$ cat config.mk
export PLATFORM = ihp-sg13g2
export DESIGN_NAME = mult_single
export DESIGN_NICKNAME = d
export VERILOG_FILES = /design/src/rtl/mult_single.sv
export SDC_FILE = /design/constraint.sdc
export NUM_CORES = 1
export LEC_CHECK = 0
export ABC_AREA = 1
export ABC_CLOCK_PERIOD_IN_PS = 3400
export BUFFER_PORTS_ARGS = -buffer_cell sg13g2_buf_2
export CAP_MARGIN = 10
export CORE_MARGIN = 24
export CORE_UTILIZATION = 40
export DETAILED_ROUTE_END_ITERATION = 12
export GPL_ROUTABILITY_DRIVEN = 0
export SLEW_MARGIN = 20
export SYNTH_ARGS = -nofsm -noshare
export SYNTH_HDL_FRONTEND = slang
export SYNTH_SLANG_ARGS = --single-unit
$ cat constraint.sdc
create_clock -name clock -period 3.4 [get_ports clock]
set_clock_uncertainty 0.05 [all_clocks]
set_input_delay 0.51 -clock clock [delete_from_list [all_inputs] [get_ports clock]]
set_output_delay 0.51 -clock clock [all_outputs]
set_load 0.01 [all_outputs]
$ cat src/rtl/mult_single.sv
// Signed fixed-point multiplier for the CNN datapath.
// Two-stage pipeline: stage 1 registers the exact 2*DATA_WID-bit product,
// stage 2 rescales it by AUG_FCT_B fractional bits (floor) and saturates
// it to DATA_WID bits, flagging ovf when clipping occurred.
module mult_single #(
  parameter int DATA_WID  = 16,
  parameter int AUG_FCT_B = 7
) (
  input  logic                clock,
  input  logic                reset,
  input  logic                in_valid,
  input  logic [DATA_WID-1:0] A,
  input  logic [DATA_WID-1:0] B,
  output logic                out_valid,
  output logic [DATA_WID-1:0] OUT,
  output logic                ovf
);

  localparam int PW = 2 * DATA_WID;

  localparam logic [DATA_WID-1:0] SAT_MAX = {1'b0, {(DATA_WID-1){1'b1}}};
  localparam logic [DATA_WID-1:0] SAT_MIN = {1'b1, {(DATA_WID-1){1'b0}}};

  // Operands sign-extended to the full product width so that the multiply
  // is performed at 2*DATA_WID bits and is exact for every operand pair.
  logic signed [PW-1:0] a_ext;
  logic signed [PW-1:0] b_ext;
  logic signed [PW-1:0] p_next;

  assign a_ext  = {{DATA_WID{A[DATA_WID-1]}}, A};
  assign b_ext  = {{DATA_WID{B[DATA_WID-1]}}, B};
  assign p_next = a_ext * b_ext;

  logic                 v1;
  logic signed [PW-1:0] p_q;

  // Stage 1: capture the full-precision product when an operation arrives.
  // NOTE: sequential state is assigned with <= so every register samples
  // the pre-edge values regardless of statement order.
  always_ff @(posedge clock or posedge reset) begin
    if (reset) begin
      v1  <= 1'b0;
      p_q <= '0;
    end else begin
      v1 <= in_valid;
      if (in_valid) begin
        p_q <= p_next;
      end
    end
  end

  // Rescale with an arithmetic shift (floors toward -inf); the result fits
  // in DATA_WID bits only when all bits from the sign down to bit
  // DATA_WID-1 agree.
  logic signed [PW-1:0]    s_full;
  logic [PW-DATA_WID:0]    s_top;
  logic [DATA_WID-1:0]     sat_out;
  logic                    sat_ovf;

  assign s_full = p_q >>> AUG_FCT_B;
  assign s_top  = s_full[PW-1:DATA_WID-1];

  // Saturation select: clip to the signed range and raise ovf on clipping.
  // NOTE: every output gets a default first so no path leaves it unassigned
  // and no latch is inferred.
  always_comb begin
    sat_out = s_full[DATA_WID-1:0];
    sat_ovf = 1'b0;
    if (!((&s_top) || !(|s_top))) begin
      sat_ovf = 1'b1;
      sat_out = s_full[PW-1] ? SAT_MIN : SAT_MAX;
    end
  end

  // Stage 2: register the saturated result; hold it across bubbles.
  // NOTE: the product and result registers are reset too, so no stale
  // value from before reset is ever visible on OUT.
  always_ff @(posedge clock or posedge reset) begin
    if (reset) begin
      out_valid <= 1'b0;
      OUT       <= '0;
      ovf       <= 1'b0;
    end else begin
      out_valid <= v1;
      if (v1) begin
        OUT <= sat_out;
        ovf <= sat_ovf;
      end
    end
  end

endmodule

==> metrics.md, run 1 <==
| Metric | Value |
|---|---|
| Status | `complete, but fails checks` |
| Failing checks | `negative setup slack` |
| Grt Metal4 use | `0.4563%` |
| Final max-slew violation count | `0` |
| Root Buffer | `buf_8` |
| GR Overflow Total | `0` |
| Sequential-to-total area share from yosys stat | `9.196%` |
| Initial antenna violation count | `0` |
| Placed inst area | `0.02940 mm²` |
| Antenna Nets Post-Route | `0` |
| Tcrit/Tclk final | `115.8%` |
| Avg Cell Area, Syn | `10.57 µm²` |
| CTS buffer count | `9` |
| #FFs+latches synth | `44` |
| Worst skew pair latency | `0.17 ns` |
| Yosys Warn Count | `1` |
| Final instance area | `0.03179 mm²` |
| Clock transition at the registers of the reported paths | `0.03 ns` |
| Synth cell types | `34` |
| DRC | `0` |
| DR WL/cell | `16.73 µm` |
| HPWL after DPL | `45200 µm` |
| Critical hold path startpoint | `v1` |
| RSZ-0062 raised after global routing | `yes` |
| Top-count cell post-synth | `nand2_1` |
| Setup violations, final | `14` |
| Crit path largest cell delay | `0.16 ns` |
| Grt Metal2 use | `21.06%` |
| # hold bufs at CTS | `0` |
| Worst slew pin tran | `0.2572 ns` |
| Synth Instances | `2218` |
| Min-Delay Path Class | `reg -> reg` |
| Vias in the first global route | `15470` |
| Ports | `53` |
| FF-to-FF Start | `p_q[31]` |
| 1st-iter DRT viols | `772` |
| Most common cell on crit path | `buf_1` |
| Final nets | `3244` |
| Metal3 Usage GRT | `12.11%` |
| P&R area growth vs syn | `35.62%` |
| Largest cells by area after synthesis | `xnor2_1, nand2_1, xor2_1` |
| CP Capture Type | `flop` |
| Largest net degree at the start of global routing | `9` |
| Crit path from | `A[9]` |
| Clock buffer depth | `2` |
| Data arrival time of the worst path | `3.93 ns` |
| CTS tree | `built` |
| First-pass GRT wire length | `87980 µm` |
| Detailed Route WL | `53700 µm` |
| Max H-tree Level | `3` |
| Fmax | `0.2540 GHz` |
| CORE AREA | `0.05761 mm²` |
| Hold Violations, Final | `0` |
| Synth cell count leaders | `nand2_1, xnor2_1, inv_1, xor2_1, nor2_1` |
| Critical Path RT | `3.39 ns` |
| CP Launch Type | `input pin` |
| Placed cells | `3046` |
| Critical path class | `in -> reg` |
| Setup ws final | `-0.5374 ns` |
| Max-cap violations | `0` |
| Synthesized Nets | `2253` |
| Non-Filler Instances | `3211` |
| Fin crit period | `3.937 ns` |
| Post-Route Utilization | `55.18%` |
| Fill count | `3508` |
| Relative slew margins | `89.74%` |
| N_taps | `0` |
| Max Fanout on Critical Path | `8` |
| Chip width | `290.1 µm` |
| Chip Height | `290.1 µm` |
| Drt pass-1 iters | `5` |
| Primary FF master, synth | `dfrbpq_1` |
| CTS sink count | `44` |
| Area of the die | `0.08414 mm²` |
| DR vias/cell | `5.012` |
| Global Route Usage Sum | `8.164%` |
| Inserted Diodes | `0` |
| Routed vias | `16090` |
| Synth Cell Area | `0.02344 mm²` |
| Starting Density | `40.69%` |
| Share of layout cells above drive strength 1 | `10.93%` |
| Rows | `63` |
| Synth top area share | `17.34%` |
| Port bufs | `52` |
| Slowest CP cell | `xnor2_1` |
| Gr busiest metal | `Metal2` |
| Post-place setup slack | `-0.6749 ns` |
| Pins over their fanout limit | `0` |
| Largest area contributor in the netlist | `xnor2_1` |
cell type report:
type | instances | area [µm²] | share of cell area (%)
clock buffer | 9 | 212.3 | 0.6678
clock inverter | 4 | 21.77 | 0.06849
inverter | 228 | 1281 | 4.029
multi-input combinational | 1855 | 19150 | 60.24
sequential | 44 | 2156 | 6.780
timing repair buffer | 1071 | 8969 | 28.21
critical path, delay by kind of cell:
| kind | cells | cell delay (ns) |
|---|---|---|
| and+or+nand+nor | 13 | 1.02 |
| buffers and inverters | 18 | 1.37 |
| AOI/OAI and AO/OA | 3 | 0.22 |
| xor gates and xnor gates | 6 | 0.82 |
path summary, 6_finish.rpt:
kind	end	cells past startpoint	slack [ns]
max	p_q[18]	40	-0.54
min	out_valid	0	0.19
max reg2reg	OUT[0]	7	2.07
min reg2reg	out_valid	0	0.19
max in group asynchronous	p_q[29]	5	1.97
min in group asynchronous	OUT[7]	2	0.59
placed cells by master, fill, tap and decap left out, types with 59 or more instances in the layout:
cell type / count
nand3_1: 117
a21o_1: 59
nand2_2: 133
xnor2_1: 280
inv_1: 218
buf_2: 85
buf_1: 923
a21oi_1: 130
nand2b_1: 63
and2_1: 63
nor2_1: 173
o21ai_1: 67
nand2_1: 414
xor2_1: 207
repair_timing:
| item | in CTS | in global routing |
|---|---|---|
| gates resized for setup | 76 | 113 |
| setup buffers | 156 | 55 |
| setup endpoints to repair | 12 | 20 |
| hold endpoints to repair | 0 | 0 |
| pin swaps | 124 | 155 |
routing by layer:
metal,part of all wire [%],wire length [µm],vias up
Metal3,39,21170,425
Metal1,-,-,8879
Metal4,5.3,2858,0
Metal5,0,0,-
Metal2,55,29670,6788
kinds of logic after synthesis:
logic type	count (synthesis)	share of synthesized area [%]
compound gates	303	12.89
flops	44	9.196
buf+inv	319	10.88
xor+xnor	487	30.16
simple gates	1064	36.80
mux	1	0.07741
stage by stage:
| step | TNS (ns) | hold WS (ns) |
|---|---|---|
| after floorplan | -1.011 | 0.1411 |
| after CTS | -3.916 | 0.1924 |
| final | -4.236 | 0.1907 |
| after global routing | -9.138 | 0.2049 |
| after global placement | -4.753 | 0.1782 |
| after detailed placement | -6.316 | 0.1829 |
state kept, by name (all words and copies together) (netlist names):
name,cells
v1,1
ovf,1
OUT,16
p_q,25
out_valid,1
Power of run 1 is left out: the tool's default activity adds up to more than one toggle a clock period on the data nets, which glitch-free logic cannot reach.
==> inputs of run 2 (changes only) <==
- CORE_ASPECT_RATIO: unset -> 0.9
==> run 2 against run 1 <==
  * The run still ends with negative setup slack unresolved
  * Via count is 0.91% higher
  * Clock-buffer cell count stayed put
  * Non-clock buffer count grew 15
  * Sequential share of layout area is essentially flat
  * Worst setup slack got worse by 0.15 ns
  * Register-to-register slack worse by 0.06 ns
  * Utilization decreased by 0.35 points
  * Largest cell class unchanged
==> metrics.md, run 2 (synthesis gave the netlist of run 1 again) <==
| Metric | Value |
|---|---|
| CTS buffer count | `9 (unchanged)` |
| Inserted Diodes | `0 (unchanged)` |
| Setup violations, final | `16 (was 14)` |
| Reg2Reg Setup Slack | `2.01 ns (was 2.07 ns)` |
| Max FFs per register | `25 (unchanged)` |
| Final max-slew violation count | `0 (unchanged)` |
| 1st-iter DRT viols | `739 (was 772)` |
| Critical Path RT | `3.40 ns (was 3.39 ns)` |
| Slowest CP cell | `xor2_1 (was xnor2_1)` |
| FF-to-FF Start | `p_q[31] (unchanged)` |
| CTS sink count | `44 (unchanged)` |
| RR Endpoint | `OUT[4] (was OUT[0])` |
| Global Route Usage Sum | `8.298% (was 8.164%)` |
| DRC | `0 (unchanged)` |
| Status | `complete, but fails checks (unchanged)` |
| CP Launch Type | `input pin (unchanged)` |
| First-pass GRT wire length | `88430 µm (was 87980 µm)` |
| CTS tree | `built (unchanged)` |
| Worst skew pair latency | `0.17 ns (about the same)` |
| Final nets | `3259 (was 3244)` |
| Chip Height | `277.7 µm (was 290.1 µm)` |
| CP Capture Type | `flop (unchanged)` |
| Crit path from | `B[9] (was A[9])` |
| Tcrit/Tclk final | `120.2% (was 115.8%)` |
| HPWL after DPL | `45170 µm (was 45200 µm)` |
| Failing checks | `negative setup slack (unchanged)` |
| Max-cap violations | `0 (unchanged)` |
| Share of layout cells above drive strength 1 | `10.42% (was 10.93%)` |
| Port bufs | `52 (unchanged)` |
| CORE AREA | `0.05781 mm² (was 0.05761 mm²)` |
| Rows | `60 (was 63)` |
| Drt pass-1 iters | `5 (unchanged)` |
| Clock transition at the registers of the reported paths | `0.03 ns (about the same)` |
| Antenna Nets Post-Route | `0 (unchanged)` |
| Post-place setup slack | `-0.7009 ns (was -0.6749 ns)` |
| Crit path largest cell delay | `0.18 ns (was 0.16 ns)` |
| Detailed Route WL | `55150 µm (was 53700 µm)` |
| Setup ws final | `-0.6873 ns (was -0.5374 ns)` |
| Max Fanout on Critical Path | `5 (was 8)` |
| Fin crit period | `4.087 ns (was 3.937 ns)` |
| Data arrival time of the worst path | `4.09 ns (was 3.93 ns)` |
| Hold Violations, Final | `0 (unchanged)` |
| Worst path top cell family by delay | `XOR/XNOR gates (was buffers and inverters)` |
| # hold bufs at CTS | `0 (unchanged)` |
| Initial antenna violation count | `0 (unchanged)` |
| Starting Density | `40.55% (was 40.69%)` |
| Registers with the most flip-flops | `p_q: 25 flops, OUT: 16 flops (unchanged)` |
| Largest net degree at the start of global routing | `9 (unchanged)` |
| RSZ-0062 raised after global routing | `yes (unchanged)` |
| CP endpoint | `p_q[15] (was p_q[18])` |
| Min-Delay Path Class | `reg -> reg (unchanged)` |
| Fill count | `3453 (was 3508)` |
| Routed vias | `16240 (was 16090)` |
| Crit path buffers/inverters | `20 (was 18)` |
| DR vias/cell | `5.033 (was 5.012)` |
| Worst slew pin tran | `0.2464 ns (was 0.2572 ns)` |
| Most common cell on crit path | `buf_1 (unchanged)` |
| Root Buffer | `buf_8 (unchanged)` |
| Ports | `53 (unchanged)` |
| Fmax | `0.2447 GHz (was 0.2540 GHz)` |
| Area of the die | `0.08418 mm² (was 0.08414 mm²)` |
| Vias in the first global route | `15630 (was 15470)` |
| Max H-tree Level | `3 (unchanged)` |
| Most frequent cells in the layout | `buf_1, nand2_1, xnor2_1, inv_1, xor2_1 (unchanged)` |
| P&R area growth vs syn | `35.22% (was 35.62%)` |
| N_taps | `0 (unchanged)` |
| DR WL/cell | `17.09 µm (was 16.73 µm)` |
| Pins over their fanout limit | `0 (unchanged)` |
| GR Overflow Total | `0 (unchanged)` |
| Critical path class | `in -> reg (unchanged)` |
| Chip width | `303.2 µm (was 290.1 µm)` |
| CP Depth | `37 (was 40)` |
| Commonest non-fill, non-tap cell in the layout | `buf_1 (unchanged)` |
| Clock buffer depth | `2 (unchanged)` |
| Reg with most FFs | `p_q (unchanged)` |
| Relative slew margins | `90.17% (was 89.74%)` |
| Worst Reg-to-Reg Cells | `7 (unchanged)` |
run 2: worst min-delay path by stage:
| stage | end | startpoint | cells past startpoint | slack, ns |
|---|---|---|---|---|
| floorplan | out_valid | v1 | 0 | 0.14 |
| global placement | out_valid | v1 | 0 | 0.18 |
| detailed placement | out_valid | v1 | 0 | 0.19 |
| CTS | out_valid | v1 | 0 | 0.20 |
| global route | out_valid | v1 | 0 | 0.21 |
| finish | out_valid | v1 | 0 | 0.20 |
run 2: per-stage QoR:
step	hold WS, ns	cell area, µm²	TNS, ns	utilization, %	std cells
2_1_floorplan	0.1411	23510	-1.011	-	2218
3_3_place_gp	0.1795	29440	-4.373	50.93	3053
3_5_place_dp	0.1882	29440	-6.540	50.93	3053
4_1_cts	0.1962	30880	-4.847	53.42	3184
5_1_grt	0.2099	31700	-11.88	54.83	3226
6_report	0.1964	31700	-7.620	54.83	3226
run 2: repair_timing:
item,CTS,global route
gates resized for setup,39,109
cloned,0,0
setup endpoints to repair,13,17
pin swaps,60,141
setup buffers,120,90
run 2: cell type report:
| class | count | area (µm²) | area share (%) |
|---|---|---|---|
| Timing Repair Buffer | 1086 | 8938 | 28.20 |
| Multi-Input combinational cell | 1855 | 19100 | 60.26 |
| Clock buffer | 9 | 212.3 | 0.6698 |
| Inverter | 228 | 1268 | 4.001 |
| Sequential cell | 44 | 2156 | 6.801 |
| Clock inverter | 4 | 21.77 | 0.06869 |
run 2: per-layer routing:
| layer | routed length (µm) | track usage (%) |
|---|---|---|
| Metal5 | 0 | 0 |
| Metal4 | 2817 | 0.3567 |
| Metal2 | 28950 | 20.31 |
| Metal3 | 23370 | 13.30 |
Power of run 2 is left out for the same reason.
